<file path="src/rtl/scan_pkg.sv">
// Shared types and sizes for the seven-segment digit scanner.
package scan_pkg;

  typedef enum logic [1:0] {IDLE, BLANK, SHOW} scan_state_t;

  localparam int unsigned NDIG = 8;
  localparam int unsigned IDXW = 3;
  localparam int unsigned DW   = 4;
  localparam int unsigned PW   = 16;

endpackage

</file>
<file path="src/rtl/digit_regfile.sv">
// Eight 4-bit digit registers: synchronous write, combinational read with
// write-first bypass so a same-cycle write is seen by the reader.
module digit_regfile
  import scan_pkg::*;
(
  input  logic            i_clk,
  input  logic            i_rst,
  input  logic            i_wr_en,
  input  logic [IDXW-1:0] i_wr_addr,
  input  logic [DW-1:0]   i_wr_data,
  input  logic [IDXW-1:0] i_rd_addr,
  output logic [DW-1:0]   o_rd_data
);

  logic [DW-1:0] r_mem [NDIG];

  always_ff @(posedge i_clk) begin
    if (i_rst) begin
      for (int unsigned i = 0; i < NDIG; i++) begin
        r_mem[i] <= '0;
      end
    end else if (i_wr_en) begin
      r_mem[i_wr_addr] <= i_wr_data;
    end
  end

  always_comb begin
    o_rd_data = r_mem[i_rd_addr];
    if (i_wr_en && (i_wr_addr == i_rd_addr)) begin
      o_rd_data = i_wr_data;
    end
  end

endmodule

</file>
<file path="src/rtl/digit_scan_ctrl.sv">
// Time-slot scanner driving a 3-to-8 digit decoder: per-slot guard blank,
// per-digit mask, frame tick on the 7->0 index wrap.
module digit_scan_ctrl
  import scan_pkg::*;
#(
  parameter int DIV   = 4,
  parameter int GUARD = 1
)
(
  input  logic          clk,
  input  logic          rst,
  input  logic          en,
  input  logic          wr_en,
  input  logic [2:0]    wr_addr,
  input  logic [3:0]    wr_data,
  input  logic [7:0]    digit_mask,
  output logic          G1,
  output logic          not_G2,
  output logic          not_G3,
  output logic          A,
  output logic          B,
  output logic          C,
  output logic [3:0]    seg_code,
  output logic          frame_tick
);

  localparam logic [PW-1:0] LP_LAST = PW'(DIV - 1);

  scan_state_t     r_state, w_state_nxt;
  logic [PW-1:0]   r_presc, w_presc_nxt;
  logic [IDXW-1:0] r_index, w_index_nxt;
  logic            w_wrap;
  logic [DW-1:0]   w_rd_data;

  logic            r_g1;
  logic            r_ng;
  logic [IDXW-1:0] r_sel;
  logic [DW-1:0]   r_seg;
  logic            r_ft;

  digit_regfile u_regfile (
    .i_clk     (clk),
    .i_rst     (rst),
    .i_wr_en   (wr_en),
    .i_wr_addr (wr_addr),
    .i_wr_data (wr_data),
    .i_rd_addr (w_index_nxt),
    .o_rd_data (w_rd_data)
  );

  always_ff @(posedge clk) begin
    if (rst) begin
      r_state <= IDLE;
      r_presc <= '0;
      r_index <= '0;
    end else begin
      r_state <= w_state_nxt;
      r_presc <= w_presc_nxt;
      r_index <= w_index_nxt;
    end
  end

  // Slot phase alone decides BLANK vs SHOW, so IDLE start-up and slot
  // rollover share the same path through prescaler 0.
  always_comb begin
    w_state_nxt = IDLE;
    w_presc_nxt = '0;
    w_index_nxt = '0;
    w_wrap      = 1'b0;
    if (en) begin
      if (r_state != IDLE) begin
        if (r_presc == LP_LAST) begin
          w_index_nxt = r_index + 1'b1;
          w_wrap      = (r_index == IDXW'(NDIG - 1));
        end else begin
          w_presc_nxt = r_presc + 1'b1;
          w_index_nxt = r_index;
        end
      end
      w_state_nxt = (int'(w_presc_nxt) < GUARD) ? BLANK : SHOW;
    end
  end

  // Outputs are registered from the next-state decode so they line up
  // with the state they describe.
  always_ff @(posedge clk) begin
    if (rst) begin
      r_g1  <= 1'b0;
      r_ng  <= 1'b1;
      r_sel <= '0;
      r_seg <= '0;
      r_ft  <= 1'b0;
    end else begin
      r_g1  <= (w_state_nxt == SHOW) && digit_mask[w_index_nxt];
      r_ng  <= (w_state_nxt == IDLE);
      r_sel <= w_index_nxt;
      r_seg <= w_rd_data;
      r_ft  <= w_wrap;
    end
  end

  assign G1          = r_g1;
  assign not_G2      = r_ng;
  assign not_G3      = r_ng;
  assign {C, B, A}   = r_sel;
  assign seg_code    = r_seg;
  assign frame_tick  = r_ft;

endmodule

</file>
<file path="config.mk">
export PLATFORM = asap7
export DESIGN_NAME = digit_scan_ctrl
export DESIGN_NICKNAME = d
export VERILOG_FILES = /design/src/rtl/scan_pkg.sv /design/src/rtl/digit_regfile.sv /design/src/rtl/digit_scan_ctrl.sv
export SDC_FILE = /design/constraint.sdc
export NUM_CORES = 1
export LEC_CHECK = 0
export ABC_AREA = 1
export BUFFER_PORTS_ARGS = -buffer_cell BUFx2_ASAP7_75t_R
export CORE_MARGIN = 1.2
export CORE_UTILIZATION = 38
export CORNER = BC
export DETAILED_ROUTE_END_ITERATION = 7
export GPL_ROUTABILITY_DRIVEN = 1
export GPL_TIMING_DRIVEN = 0
export PLACE_DENSITY_LB_ADDON = 0.08
export SLEW_MARGIN = 10
export SYNTH_ARGS = -nofsm -noshare
export SYNTH_HDL_FRONTEND = slang
export SYNTH_SLANG_ARGS = --single-unit
</file>
<file path="constraint.sdc">
# times in ps, capacitances in fF
create_clock -name clk -period 620 [get_ports clk]
set_input_delay 31 -clock clk [delete_from_list [all_inputs] [get_ports clk]]
set_output_delay 31 -clock clk [all_outputs]
set_load 5 [all_outputs]
</file>
<file path="asap7_excerpts/config.mk">
# Some lines of asap7/config.mk
# A value set with ?= is a default, which the design's own settings replace.
export DONT_USE_CELLS          = *x1p*_ASAP7* *xp*_ASAP7*
export DONT_USE_CELLS          += SDF* ICG*
export IO_PLACER_H             ?= M4
export IO_PLACER_V             ?= M5
export MIN_ROUTING_LAYER       ?= M2
export MIN_CLK_ROUTING_LAYER   ?= M4
export MAX_ROUTING_LAYER       ?= M7
</file>
<file path="asap7_excerpts/tech.lef">
# Some lines of asap7/lef/asap7_tech_1x_201209.lef
LAYER M2
  TYPE ROUTING ;
  DIRECTION HORIZONTAL ;
  WIDTH 0.018 ;
  PITCH 0.045 0.036 ;
END M2
LAYER M3
  TYPE ROUTING ;
  DIRECTION VERTICAL ;
  PITCH 0.036 ;
  WIDTH 0.018 ;
END M3
LAYER M4
  TYPE ROUTING ;
  DIRECTION HORIZONTAL ;
  PITCH 0.048 ;
  WIDTH 0.024 ;
END M4
LAYER M5
  TYPE ROUTING ;
  DIRECTION VERTICAL ;
  PITCH 0.048 ;
  WIDTH 0.024 ;
END M5
LAYER M6
  TYPE ROUTING ;
  DIRECTION HORIZONTAL ;
  PITCH 0.064 ;
  WIDTH 0.032 ;
END M6
LAYER M7
  TYPE ROUTING ;
  DIRECTION VERTICAL ;
  PITCH 0.064 ;
  WIDTH 0.032 ;
  TYPE ROUTING ;
  DIRECTION VERTICAL ;
END M7
# Some lines of asap7/lef/asap7sc7p5t_28_R_1x_220121a.lef
SITE asap7sc7p5t
  CLASS CORE ;
  SIZE 0.054 BY 0.270 ;
END asap7sc7p5t
</file>
<file path="asap7_excerpts/setRC.tcl">
# Some lines of asap7/setRC.tcl
# Resistance in kohm and capacitance in fF, per um of wire. Final timing uses extracted values instead.
set_layer_rc -layer M2 -resistance 4.62311E-02 -capacitance 1.84542E-01
set_layer_rc -layer M3 -resistance 3.63251E-02 -capacitance 1.53955E-01
set_layer_rc -layer M4 -resistance 2.03083E-02 -capacitance 1.89434E-01
set_layer_rc -layer M5 -resistance 1.93005E-02 -capacitance 1.71593E-01
set_layer_rc -layer M6 -resistance 1.18619E-02 -capacitance 1.76146E-01
set_layer_rc -layer M7 -resistance 1.25311E-02 -capacitance 1.47030E-01
set_wire_rc -signal -resistance 3.23151E-02 -capacitance 1.73323E-01
set_wire_rc -clock -resistance 5.13971E-02 -capacitance 1.44549E-01
</file>
<file path="asap7_excerpts/cells.lib">
/* Excerpt of the cell library that the flow read, with its values unchanged. Cells: for some kinds
   of gate, the type with the most instances after synthesis (run 1). It also covers part of the
   worst setup path after layout (run 1). Delay tables are given for some arcs of that path, cut to
   the rows and columns near its slews and loads. Units and nominal conditions, the same in each
   file, are given once. Everything else is left out. */
/* asap7/lib/NLDM/asap7sc7p5t_AO_RVT_FF_nldm_211120.lib.gz */
library (asap7sc7p5t_AO_RVT_FF_nldm_211120) {
  delay_model : table_lookup;
  capacitive_load_unit (1,ff);
  leakage_power_unit : "1pW";
  time_unit : "1ps";
  voltage_unit : "1V";
  nom_temperature : 0;
  nom_voltage : 0.77;
  operating_conditions (PVT_0P77V_0C) {
    process : 1;
    temperature : 0;
    voltage : 0.77;
  }
  lu_table_template (delay_template_7x7_x1) {
    variable_1 : input_net_transition;
    variable_2 : total_output_net_capacitance;
  }
  cell (AO22x1_ASAP7_75t_R) {
    area : 0.13122;
    leakage_power () {
      value : 71.8776;
    }
    pin (Y) {
      direction : output;
      function : "(A1 * A2) + (B1 * B2)";
    }
    pin (A1) {
      direction : input;
      capacitance : 0.415121;
    }
    pin (A2) {
      direction : input;
      capacitance : 0.451093;
    }
    pin (B1) {
      direction : input;
      capacitance : 0.439486;
    }
    pin (B2) {
      direction : input;
      capacitance : 0.466129;
    }
  }
  cell (AOI21x1_ASAP7_75t_R) {
    area : 0.11664;
    pin (Y) {
      direction : output;
      function : "(!A1 * !B) + (!A2 * !B)";
      timing () {
        related_pin : "A2";
        timing_sense : negative_unate;
        timing_type : combinational;
        cell_fall (delay_template_7x7_x1) {
          index_1 ("5, 10, 20, 40");
          index_2 ("0.72, 1.44");
          values ( \
            "6.04325, 7.53782", \
            "6.92913, 8.51255", \
            "8.257, 10.0469", \
            "10.0276, 12.2812" \
          );
        }
      }
    }
    pin (A1) {
      direction : input;
      capacitance : 1.23979;
    }
    pin (A2) {
      direction : input;
      capacitance : 1.08977;
    }
    pin (B) {
      direction : input;
      capacitance : 1.24162;
    }
  }
}
/* asap7/lib/NLDM/asap7sc7p5t_INVBUF_RVT_FF_nldm_220122.lib.gz */
library (asap7sc7p5t_INVBUF_RVT_FF_nldm_211120) {
  lu_table_template (delay_template_7x7_x1) {
    variable_1 : input_net_transition;
    variable_2 : total_output_net_capacitance;
  }
  cell (BUFx6f_ASAP7_75t_R) {
    area : 0.1458;
    pin (Y) {
      direction : output;
      function : "A";
      timing () {
        related_pin : "A";
        timing_sense : positive_unate;
        timing_type : combinational;
        cell_fall (delay_template_7x7_x1) {
          index_1 ("20, 40");
          index_2 ("11.52, 23.04, 46.08");
          values ( \
            "20.795, 25.6444, 34.9128", \
            "25.426, 30.38, 39.6808" \
          );
        }
      }
    }
    pin (A) {
      direction : input;
      capacitance : 1.33316;
    }
  }
  cell (INVx1_ASAP7_75t_R) {
    area : 0.04374;
    leakage_power () {
      value : 32.6162;
    }
    pin (Y) {
      direction : output;
      function : "!A";
    }
    pin (A) {
      direction : input;
      capacitance : 0.683716;
    }
  }
}
/* asap7/lib/NLDM/asap7sc7p5t_OA_RVT_FF_nldm_211120.lib.gz */
library (asap7sc7p5t_OA_RVT_FF_nldm_211120) {
  cell (OAI21x1_ASAP7_75t_R) {
    area : 0.11664;
    leakage_power () {
      value : 91.5746;
    }
    pin (Y) {
      direction : output;
      function : "(!A1 * !A2) + (!B)";
    }
    pin (A1) {
      direction : input;
      capacitance : 1.23921;
    }
    pin (A2) {
      direction : input;
      capacitance : 1.07892;
    }
    pin (B) {
      direction : input;
      capacitance : 1.37889;
    }
  }
}
/* asap7/lib/NLDM/asap7sc7p5t_SIMPLE_RVT_FF_nldm_211120.lib.gz */
library (asap7sc7p5t_SIMPLE_RVT_FF_nldm_250407) {
  lu_table_template (delay_template_7x7) {
    variable_1 : input_net_transition;
    variable_2 : total_output_net_capacitance;
  }
  cell (NAND2x1_ASAP7_75t_R) {
    area : 0.08748;
    pin (Y) {
      direction : output;
      function : "(!A) + (!B)";
      timing () {
        related_pin : "B";
        timing_sense : negative_unate;
        timing_type : combinational;
        cell_rise (delay_template_7x7) {
          index_1 ("20, 40");
          index_2 ("0.72, 1.44");
          values ( \
            "10.0462, 12.84", \
            "13.3297, 16.99" \
          );
        }
      }
    }
    pin (A) {
      direction : input;
      capacitance : 1.07898;
    }
    pin (B) {
      direction : input;
      capacitance : 1.08055;
    }
  }
  cell (NOR2x1_ASAP7_75t_R) {
    area : 0.08748;
    cell_leakage_power : 45.8729;
    leakage_power () {
      value : 45.8729;
    }
    pin (Y) {
      direction : output;
      function : "(!A * !B)";
    }
    pin (A) {
      direction : input;
      capacitance : 1.08944;
    }
    pin (B) {
      direction : input;
      capacitance : 1.10419;
    }
  }
}
/* asap7/lib/NLDM/asap7sc7p5t_SEQ_RVT_FF_nldm_220123.lib */
library (asap7sc7p5t_SEQ_RVT_FF_nldm_220123) {
  lu_table_template (delay_template_7x7) {
    variable_1 : input_net_transition;
    variable_2 : total_output_net_capacitance;
  }
  cell (DFFHQNx1_ASAP7_75t_R) {
    area : 0.2916;
    leakage_power () {
      value : 150.698;
    }
    pin (QN) {
      direction : output;
      function : "IQN";
      timing () {
        related_pin : "CLK";
        timing_sense : non_unate;
        timing_type : rising_edge;
        cell_fall (delay_template_7x7) {
          index_1 ("10, 20");
          index_2 ("5.76, 11.52");
          values ( \
            "51.954, 66.7169", \
            "54.6668, 69.46" \
          );
        }
      }
    }
    pin (CLK) {
      direction : input;
      capacitance : 0.52201;
    }
    pin (D) {
      direction : input;
      capacitance : 0.62135;
    }
    ff (IQN,IQNN) {
      clocked_on : "CLK";
      next_state : "!D";
    }
  }
}
</file>
# --- Cells and area after synthesis (run 1), for the excerpt's cell types ---
synth_cells_by_type:
  columns: ["cell", "n", "total_area_um2"]
  rows:
  - ["INVx1", 72, 3.149]
  - ["NOR2x1", 64, 5.599]
  - ["DFFHQNx1", 60, 17.496]
  - ["OAI21x1", 39, 4.549]
  - ["AO22x1", 32, 4.199]
  - ["NAND2x1", 24, 2.100]
  - ["AOI21x1", 16, 1.866]
  - ["BUFx6f", 2, 0.292]
  - ["types not in the excerpt (20)", 79, 8.661]
  - ["total", 388, 47.910]

# --- Slew, load and delay along the final worst setup path (run 1) ---
# With extracted wires. A load is pins plus wire; the timer also models wire resistance, so a delay can differ from the table's value at that load.
layout_launch:
  path_kind: "flip-flop to flip-flop"
  launch_clock_arrival_ps: 46.1
layout_path_arcs:
  columns: ["cell", "pins", "edges", "input_wire_delay_ps", "in_slew_ps", "output_load_fF", "arc_delay_ps", "t_out_ps"]
  rows:
  - ["DFFHQNx1", "CLK -> QN", "rise -> fall", 0.0, 14.9, 6.13, 54.0, 100.1]
  - ["NAND2x2", "A -> Y", "fall -> rise", 0.6, 41.3, 2.22, 18.2, 118.9]
  - ["NOR2x2", "A -> Y", "rise -> fall", 0.2, 19.3, 2.10, 11.5, 130.7]
  - ["NAND2x2", "A -> Y", "fall -> rise", 0.2, 12.3, 9.20, 19.9, 150.8]
  - ["NOR2x2", "A -> Y", "rise -> fall", 1.5, 34.8, 9.52, 25.0, 177.4]
  - ["NAND2x1", "B -> Y", "fall -> rise", 1.3, 34.7, 1.23, 14.9, 193.5]
  - ["AOI21x1", "A2 -> Y", "rise -> fall", 0.1, 16.7, 1.25, 9.0, 202.7]
  - ["BUFx4f", "A -> Y", "fall -> fall", 0.1, 13.9, 13.25, 21.1, 223.9]
  - ["BUFx6f", "A -> Y", "fall -> fall", 1.3, 22.4, 12.67, 21.4, 246.5]
  - ["OAI21x1", "A2 -> Y", "fall -> rise", 0.9, 15.5, 1.17, 11.1, 258.5]
  - ["NOR2x1", "B -> Y", "rise -> fall", 0.1, 15.9, 1.12, 9.4, 267.9]
  - ["OAI21x1", "A2 -> Y", "fall -> rise", 0.1, 12.0, 1.37, 10.9, 278.9]
  - ["AOI21x1", "A1 -> Y", "rise -> fall", 0.1, 19.5, 1.52, 11.7, 290.7]
  - ["NOR2x1", "B -> Y", "fall -> rise", 0.3, 14.2, 0.89, 8.7, 299.7]
layout_path_end:
  t_arrival_ps: 299.8
  required_time_ps: 658.4
  slack_ps: 358.6

==> results of run 1 <==
-- sequential cells by signal (all words and copies together) (netlist names) --
signal,count
G1,1
frame_tick,1
not_G2,1
r_presc,16
r_sel,3
r_state,2
seg_code,4
u_regfile.r_mem,32
-- logic make-up (layout without fill, tap and decap cells) --
logic type | after synthesis | count (layout) | synth area share (%)
AOI/OAI and AO/OA | 95 | 95 | 23.6
xor gates and xnor gates | 7 | 7 | 2.40
buffers and inverters | 85 | 129 | 8.95
DFF | 60 | 60 | 36.5
and+or+nand+nor | 141 | 141 | 28.5
-- final timing paths --
| kind | depth (start not counted) | start | to | slack (ps) |
|---|---|---|---|---|
| setup reg to reg | 13 | r_presc[12] | seg_code[3] | 359 |
| setup / recovery | 13 | r_presc[12] | seg_code[3] | 359 |
| hold reg to reg | 1 | r_presc[8] | r_presc[8] | 41 |
| hold / removal | 3 | en | not_G2 | 6 |
-- timing repair --
action                                 in CTS  in global routing
hold buffers                                1                  0
setup endpoints to repair                   0                  0
endpoints found under the hold margin       1                  0
-- power by group through the flow --
stage          clock network, mW  registers [mW]  logic (mW)
6_report                   0.109           0.151      0.0214
5_1_grt                    0.116           0.151      0.0226
4_1_cts                    0.111           0.151      0.0216
3_5_place_dp                   0           0.156      0.0214
3_3_place_gp                   0           0.156      0.0214
2_1_floorplan                  0           0.156      0.0143
-- per-stage QoR --
step	area, um2	worst slack, ps
global placement	52.4	357
finish	54.0	359
floorplan	47.9	375
detailed placement	52.4	357
CTS	54.0	359
global route	54.0	347
-- routing by layer --
| metal | track usage [%] | routed length (um) | vias to the layer above |
|---|---|---|---|
| M6 | 0 | 0 | 0 |
| M4 | 2.13 | 60 | 22 |
| M3 | 10.7 | 377 | 102 |
| M2 | 16.8 | 454 | 1663 |
| M1 | - | - | 1321 |
| M5 | 2.52 | 25 | 0 |
| M7 | 0 | 0 | - |
-- worst reg2reg max path: stages, from the launching register on --
cell      delay (ps)
DFFHQNx1          54
NAND2x2           19
NOR2x2            12
NAND2x2           20
NOR2x2            27
NAND2x1           16
AOI21x1            9
BUFx4f            21
BUFx6f            23
OAI21x1           12
NOR2x1             9
OAI21x1           11
AOI21x1           12
NOR2x1             9
-- cells in the final DEF, fill, tap and decap left out --
| cell | instances |
|---|---|
| INVx1 | 72 |
| NOR2x1 | 64 |
| DFFHQNx1 | 60 |
| OAI21x1 | 39 |
| BUFx2 | 37 |
| AO22x1 | 32 |
| AND3x1 | 26 |
| NAND2x1 | 24 |
| AOI21x1 | 16 |
| BUFx4 | 9 |
| AO21x1 | 8 |
| NAND2x2 | 6 |
| NOR2x2 | 6 |
| AND2x2 | 5 |
| XOR2x2 | 4 |
| NAND3x1 | 3 |
| BUFx4f | 3 |
| INVx2 | 2 |
| NOR3x1 | 2 |
| BUFx6f | 2 |
| XOR2x1 | 2 |
| INVx4 | 1 |
| XNOR2x2 | 1 |
| BUFx3 | 1 |
| OR2x2 | 1 |
| AND5x1 | 1 |
| NOR3x2 | 1 |
| OR3x1 | 1 |
| OR2x4 | 1 |
| INVx3 | 1 |
| BUFx12 | 1 |
-- cell type report --
type                            instances  area share (%)
Tap cell                               82            4.43
Clock buffer                           13            2.70
Clock inverter                          1           0.135
Inverter                               75            6.21
Buffer                                 10            1.73
Sequential cell                        60            32.4
Multi-Input combinational cell        243            48.4
Timing Repair Buffer                   30            4.05
==> results.txt, run 1 <==
run status = completed
min Tclk post-route = 261 ps
WP data required = 658 ps
Worst-Margin Slew = 82.5 ps
endpoints failing hold = 0
Tcrit/Tclk final = 42.2%
clock sink total = 60
Synth Warn # = 1
maximum fanout along the worst path = 10
sequential share of the synthesized area = 36.5%
slew margin rel. = 74.2%
top cells by count, synth = 72 x INVx1, 64 x NOR2x1, 60 x DFFHQNx1
via count = 3,108
Synth area leaders = DFFHQNx1 37%, NOR2x1 12%, OAI21x1 9.5%
Comb pwr share = 7.6%
H-tree Lvls = 3
Ant. Diodes = 0
Largest stage delay, worst path = 54 ps
first-pass GRT wire length = 1.47 mm
Initial Utilization = 38.7%
synth unique cells = 28
vias in the first global route = 2,941
CP top delay family = simple AND/OR/NAND/NOR gates
Worst Path Arrival = 300 ps
Synth top area share = 36.5%
total power per unit cell area = 5210 nW/um2
share of layout cells above drive strength 1 = 19.0%
area leader, netlist = DFFHQNx1
most common cell in the netlist = INVx1
Max clock buf depth = 2
Num CTS Buffers = 9
Total Wirelength = 917 um
Setup Viol. Count Final = 0
antenna-violating nets left = 0
clock skew = 2.84 ps
Pleak = 31.6 nW
Seq pwr share = 53.6%
crit path launch type = register
critical path endpoint category = register
Layout Utilization = 43.7%
Sw Ratio = 24.2%
DRC = 0
Area Growth Syn to Fin = 12.8%
Sequential Area = 17.5 um2
worst-path cell chain = NAND2x2 > NOR2x2 > NAND2x2 > NOR2x2 > NAND2x1 > AOI21x1 > BUFx4f > BUFx6f > OAI21x1 > NOR2x1 > OAI21x1 > AOI21x1 > NOR2x1
Chip Width = 13.6 um
register bit total from synthesis = 60
design internal power = 0.213 mW
die footprint = 186 um2
worst min-delay path category = primary input to register
Total Power = 0.281 mW
Pre-Repair DR Iteration Count = 3
Main synth FF type = DFFHQNx1
Setup TNS Final = 0 ps
number of fillers in the final layout = 694
largest net degree at the start of global routing = 11
worst vdd ir = 0.00242 V
Synth Net Count = 407
drt initial violations = 73
Core ar. = 124 um2
GRT Total Usage = 6.50%
HPWL Detailed = 702 um
total gr overflow = 0
PostCTS Resize Cnt = 0
Reg clk slew, reported paths = 15 ps
Rows = 41
multi-input logic area = 26.1 um2
Final GP Congestion = 0.527
placed cell count = 499
Max Transition Viols Final = 0
Clock Latency Late Sink = 46 ps
CTS tree = done
root buffer cell = BUFx4
Post-CTS Setup Inserts = 0
via/cell ratio = 6.05
Max Cap Violations = 0
Fin Hold WS = 6.41 ps
fin nets = 448
chip height = 13.6 um
Clock Power Share = 38.8%
Mean Syn Cell Area = 0.123 um2
Buf+Inv Stages, Crit Path = 2
Synth Cell Area = 47.9 um2
DR WL/cell = 1.78 um
async set-or-reset flop fraction in the synthesized netlist = 0%
crit path max-delay cell type = DFFHQNx1
port bufs = 29
f_max = 3830 MHz
worst setup path category = register to register
I/O pin total = 30
Net Sw Power = 0.0680 mW
RSZ-0062 raised after global routing = false
Synth Instances = 388
Non-Filler Instances = 514
Note: power is estimated with default switching activity, not from simulation.
==> run 2: changes to the inputs <==
==> constraint.sdc (replaced) <==
# times in ps, capacitances in fF
create_clock -name clk -period 270 [get_ports clk]
set_input_delay 13.5 -clock clk [delete_from_list [all_inputs] [get_ports clk]]
set_output_delay 13.5 -clock clk [all_outputs]
set_load 5 [all_outputs]
==> results.txt, run 2 (synthesis results as in run 1) <==
Area Growth Syn to Fin = 14.5%
slew margin rel. = 74.2% (about the same)
Chip Width = 13.6 um (unchanged)
Core ar. = 124 um2 (unchanged)
WP data required = 308 ps (-350 ps)
most frequent cells in the layout = 72 x INVx1, 64 x NOR2x1, 59 x DFFHQNx1
Max Transition Viols Final = 0 (unchanged)
run status = completed
Tcrit/Tclk final = 95.6% (+53 points)
Max clock buf depth = 2 (unchanged)
antenna-violating nets left = 0 (unchanged)
clock skew = 2.82 ps (-0.0208 ps)
chip height = 13.6 um (unchanged)
largest net degree at the start of global routing = 11 (unchanged)
I/O pin total = 30 (unchanged)
total gr overflow = 0 (unchanged)
worst setup path category = register to register
fin nets = 459 (+2.5%)
Setup WS post-layout = 12.0 ps (-347 ps)
Num CTS Buffers = 9 (unchanged)
Largest stage delay, worst path = 54 ps (about the same)
total power per unit cell area = 11,800 nW/um2 (+130%)
GRT Total Usage = 6.54% (+0.038 points)
Pre-Repair DR Iteration Count = 3 (unchanged)
crit path launch type = register
endpoints failing hold = 0 (unchanged)
Setup TNS Final = 0 ps (unchanged)
Buf+Inv Stages, Crit Path = 2 (unchanged)
CP top delay family = simple AND/OR/NAND/NOR gates
wl on M2 = 455 um (+0.22%)
share of layout cells above drive strength 1 = 21.2% (+2.2 points)
HPWL Detailed = 702 um (unchanged)
Worst-Margin Slew = 82.5 ps (-0.00313 ps)
Worst Path Arrival = 296 ps (-3 ps)
vias in the first global route = 2,994 (+1.8%)
first-pass GRT wire length = 1.48 mm (+0.82%)
via/cell ratio = 6.02 (-0.52%)
Ant. Diodes = 0 (unchanged)
DR WL/cell = 1.76 um (-1.5%)
Post-CTS Setup Inserts = 0 (unchanged)
number of fillers in the final layout = 700 (+0.86%)
RSZ-0062 raised after global routing = false
Setup Viol. Count Final = 0 (unchanged)
maximum fanout along the worst path = 10 (unchanged)
Top reg by flops = u_regfile.r_mem
worst min-delay path category = primary input to register
via count = 3,158 (+1.6%)
Initial Utilization = 38.7% (unchanged)
Clock Latency Late Sink = 46 ps (about the same)
worst-path cell chain = NAND2x2 > NOR2x2 > NAND2x2 > NOR2x2 > NAND2x1 > AOI21x1 > BUFx4f > BUFx6f > OAI21x1 > NOR2x1 > OAI21x1 > AOI21x1 > NOR2x1
clock sink total = 60 (unchanged)
Total Wirelength = 923 um (+0.65%)
drt initial violations = 74 (+1.4%)
Reg clk slew, reported paths = 16 ps (about the same)
length of routed M4 wiring = 59 um (-1.7%)
Fin Hold WS = 4.37 ps (-2.04 ps)
CTS tree = done
Place WS = 6.53 ps (-350 ps)
DRC = 0 (unchanged)
worst vdd ir = 0.00528 V (+120%)
Rows = 41 (unchanged)
port bufs = 29 (unchanged)
critical path endpoint category = register
root buffer cell = BUFx4
H-tree Lvls = 3 (unchanged)
f_max = 3880 MHz (+1.3%)
Pleak = 32.3 nW (+2.1%)
Max Cap Violations = 0 (unchanged)
Largest register FFs = 32 (unchanged)
die footprint = 186 um2 (unchanged)
most common cell after layout, fill and taps aside = INVx1
M3 Wirelength = 381 um (+1.1%)
Final GP Congestion = 0.527 (unchanged)
min Tclk post-route = 258 ps (-3.37 ps)
crit path max-delay cell type = DFFHQNx2
==> run 2: timing repair <==
| action | 4_1_cts | 5_1_grt |
|---|---|---|
| hold buffers | 12 | 0 |
| gates resized for setup | 0 | 1 |
| endpoints found under the hold margin | 39 | 0 |
| setup endpoints to repair | 0 | 5 |
==> run 2: metal layers <==
layer  global-route usage [%]  up-vias  part of all wire (%)
M6                          0        0                     0
M4                       2.09       21                   6.4
M2                       16.9     1685                    49
M3                       10.9      107                    41
M7                          0        -                     0
M5                       2.52        2                   2.7
M1                          -     1343                     -
==> run 2: stage by stage <==
step	util [%]	instance area, um2	power, mW	std cells
after global placement	42.4	52.4	0.407	499
after floorplan	-	47.9	0.390	388
after CTS	44.3	54.8	0.652	525
after detailed placement	42.4	52.4	0.407	499
after global routing	44.3	54.8	0.668	525
final	44.3	54.8	0.648	525
==> run 2: path summary, 6_finish.rpt <==
path	start	to	slack (ps)	cells after the start
max	r_presc[12]	seg_code[3]	12	13
min	wr_data[3]	u_regfile.r_mem[6][3]	4	3
max reg2reg	r_presc[12]	seg_code[3]	12	13
min reg2reg	r_presc[8]	r_presc[8]	41	1
==> run 2: where the power goes <==
group	internal [mW]	total (mW)	switching, mW
clock network	0.128	0.251	0.122
logic	0.0209	0.0517	0.0308
registers	0.342	0.346	0.00367
total	0.492	0.648	0.157
==> run 2: tightest hold or removal path: stages <==
cell    delay [ps]
BUFx2           10
BUFx2           20
AO22x1          19
==> run 2: layout make-up <==
cell class / count / area [um2] / area share [%]
multi-input cells: 243 / 26.1 / 47.6
flip-flops and latches: 60 / 17.5 / 31.9
inverters: 75 / 3.35 / 6.12
repair buffers: 41 / 2.99 / 5.45
well taps: 82 / 2.39 / 4.36
clock buffers: 13 / 1.46 / 2.66
plain buffers: 10 / 0.933 / 1.70
clock inverters: 1 / 0.0729 / 0.133
==> run 3: changes to the inputs <==
--- a/config.mk
+++ b/config.mk
@@ -13,7 +13,6 @@
 export DETAILED_ROUTE_END_ITERATION = 7
 export GPL_ROUTABILITY_DRIVEN = 1
 export GPL_TIMING_DRIVEN = 0
-export PLACE_DENSITY_LB_ADDON = 0.08
 export SLEW_MARGIN = 10
 export SYNTH_ARGS = -nofsm -noshare
 export SYNTH_HDL_FRONTEND = slang
==> results.txt, run 3 (synthesis results as in run 1) <==
run status = completed
Ant. Diodes = 0 (unchanged)
Chip Width = 13.6 um (unchanged)
number of fillers in the final layout = 664 (-5.1%)
Most common cell on crit path = AOI21x1
CP top delay family = buffers and inverters
first-pass GRT wire length = 1.41 mm (-4.7%)
Core ar. = 124 um2 (unchanged)
clock skew = 2.69 ps (-0.129 ps)
Final GP Congestion = 0.543 (+2.9%)
Max clock buf depth = 2 (unchanged)
DR WL/cell = 1.62 um (-7.6%)
Top reg by flops = u_regfile.r_mem
most common cell after layout, fill and taps aside = INVx1
worst-path cell chain = INVx1 > NAND2x2 > NOR2x2 > NAND2x2 > NOR2x2 > NAND2x1 > AOI21x1 > BUFx4f > BUFx6f > OAI21x1 > AOI21x1 > BUFx2 > OAI21x1 > BUFx2 > AOI21x1
GRT Total Usage = 6.13% (-0.41 points)
worst min-delay path category = primary input to register
via/cell ratio = 5.82 (-3.3%)
chip height = 13.6 um (unchanged)
Initial Utilization = 38.7% (unchanged)
Rows = 41 (unchanged)
maximum fanout along the worst path = 10 (unchanged)
fin nets = 459 (unchanged)
Num CTS Buffers = 9 (unchanged)
Pleak = 32.5 nW (+0.76%)
RSZ-0062 raised after global routing = false
largest net degree at the start of global routing = 11 (unchanged)
Setup WS post-layout = 12.9 ps (+0.904 ps)
min Tclk post-route = 257 ps (-0.904 ps)
Max Transition Viols Final = 0 (unchanged)
port bufs = 29 (unchanged)
worst vdd ir = 0.00618 V (+17%)
Reg2Reg Depth = 15 (+2)
Area Growth Syn to Fin = 14.9%
WP data required = 314 ps (+6 ps)
Reg clk slew, reported paths = 14 ps (about the same)
total power per unit cell area = 12,000 nW/um2 (+1.4%)
crit path capture = G1
Place WS = 7.71 ps (+1.18 ps)
total gr overflow = 0 (unchanged)
Max Cap Violations = 0 (unchanged)
worst r2r src = r_presc[1]
most frequent cells in the layout = 72 x INVx1, 64 x NOR2x1, 59 x DFFHQNx1
internal reg-to-reg setup slack = 13 ps (about the same)
DRC = 0 (unchanged)
Clock Latency Late Sink = 46 ps (about the same)
I/O pin total = 30 (unchanged)
HPWL Detailed = 665 um (-5.2%)
Setup TNS Final = 0 ps (unchanged)
root buffer cell = BUFx4
worst setup path category = register to register
via count = 3,067 (-2.9%)
Tcrit/Tclk final = 95.2% (-0.33 points)
vias in the first global route = 3,065 (+2.4%)
drt initial violations = 46 (-38%)
Largest stage delay, worst path = 45 ps (-8 ps)
endpoints failing hold = 0 (unchanged)
Layout Utilization = 44.5% (+0.19 points)
crit path max-delay cell type = DFFHQNx1
clock sink total = 60 (unchanged)
die footprint = 186 um2 (unchanged)
slew margin rel. = 74.3% (+0.080 points)
Largest register FFs = 32 (unchanged)
Worst Path Arrival = 301 ps (+5 ps)
FF-to-FF End = G1
CTS tree = done
Setup Viol. Count Final = 0 (unchanged)
Total Wirelength = 856 um (-7.3%)
critical path endpoint category = register
Buf+Inv Stages, Crit Path = 5 (+3)
crit path launch type = register
WP depth = 15 (+2)
Worst-Margin Slew = 82.3 ps (-0.256 ps)
H-tree Lvls = 3 (unchanged)
antenna-violating nets left = 0 (unchanged)
share of layout cells above drive strength 1 = 21.6% (+0.35 points)
worst setup path start = r_presc[1]
f_max = 3890 MHz (+0.35%)
Pre-Repair DR Iteration Count = 2 (-1)
## run 3: changes by cell type in the layout (fill, tap and decap cells not counted), sizes merged
cell	previous run	this run
BUF	64	67
INV	76	75
## run 3: worst reg2reg max path, stage delays in order (launching register included)
cell and delay (ps):
DFFHQNx1 45, INVx1 13, NAND2x2 17, NOR2x2 12, NAND2x2 16, NOR2x2 21, NAND2x1 15, AOI21x1 9
BUFx4f 21, BUFx6f 21, OAI21x1 14, AOI21x1 7, BUFx2 14, OAI21x1 8, BUFx2 15, AOI21x1 7
## run 3: worst min-delay path by stage
stage | from | endpoint | slack, ps | cells after the start
after floorplan | en | not_G2 | 13 | 1
after global placement | en | not_G2 | 30 | 2
after detailed placement | en | not_G2 | 30 | 2
after CTS | en | not_G2 | 4 | 4
after global routing | en | not_G2 | 2 | 4
final | en | not_G2 | 4 | 4
## run 3: what timing repair did
action | 4_1_cts | 5_1_grt
resized for setup | 0 | 2
hold buffers | 11 | 0
setup buffers | 0 | 1
endpoints found under the hold margin | 39 | 0
setup endpoints to repair | 0 | 4
## run 3: report_power, final
| group | leakage [nW] | switching (mW) | internal [mW] |
|---|---|---|---|
| logic | 21.3 | 0.0305 | 0.0209 |
| clock network | 1.30 | 0.118 | 0.145 |
| registers | 9.90 | 0.00366 | 0.343 |
## run 3: cell type report
cell class	instances	area, um2	area share [%]
Buffer	10	0.962	1.75
Clock buffer	16	1.72	3.12
Inverter	75	3.35	6.09
Multi-Input combinational cell	243	26.1	47.4
Sequential cell	60	17.5	31.8
Tap cell	82	2.39	4.34
Timing Repair Buffer	41	3.00	5.45
## run 3: routing by layer
metal | GRT usage, % | vias to the layer above | routed length (um)
M7 | 0 | - | 0
M6 | 0 | 0 | 0
M5 | 1.46 | 0 | 23
M4 | 2.81 | 25 | 50
M3 | 12.5 | 81 | 425
M2 | 13.0 | 1617 | 358
M1 | - | 1344 | -
## run 3: per-stage QoR
step / cells / hold WS [ps] / instance area, um2 / power (mW)
3_5_place_dp: 499 / 29.7 / 52.4 / 0.406
4_1_cts: 526 / 3.52 / 54.9 / 0.665
6_report: 527 / 4.45 / 55.1 / 0.660
2_1_floorplan: 388 / 12.8 / 47.9 / 0.390
5_1_grt: 527 / 1.76 / 55.1 / 0.678
3_3_place_gp: 499 / 29.7 / 52.4 / 0.406
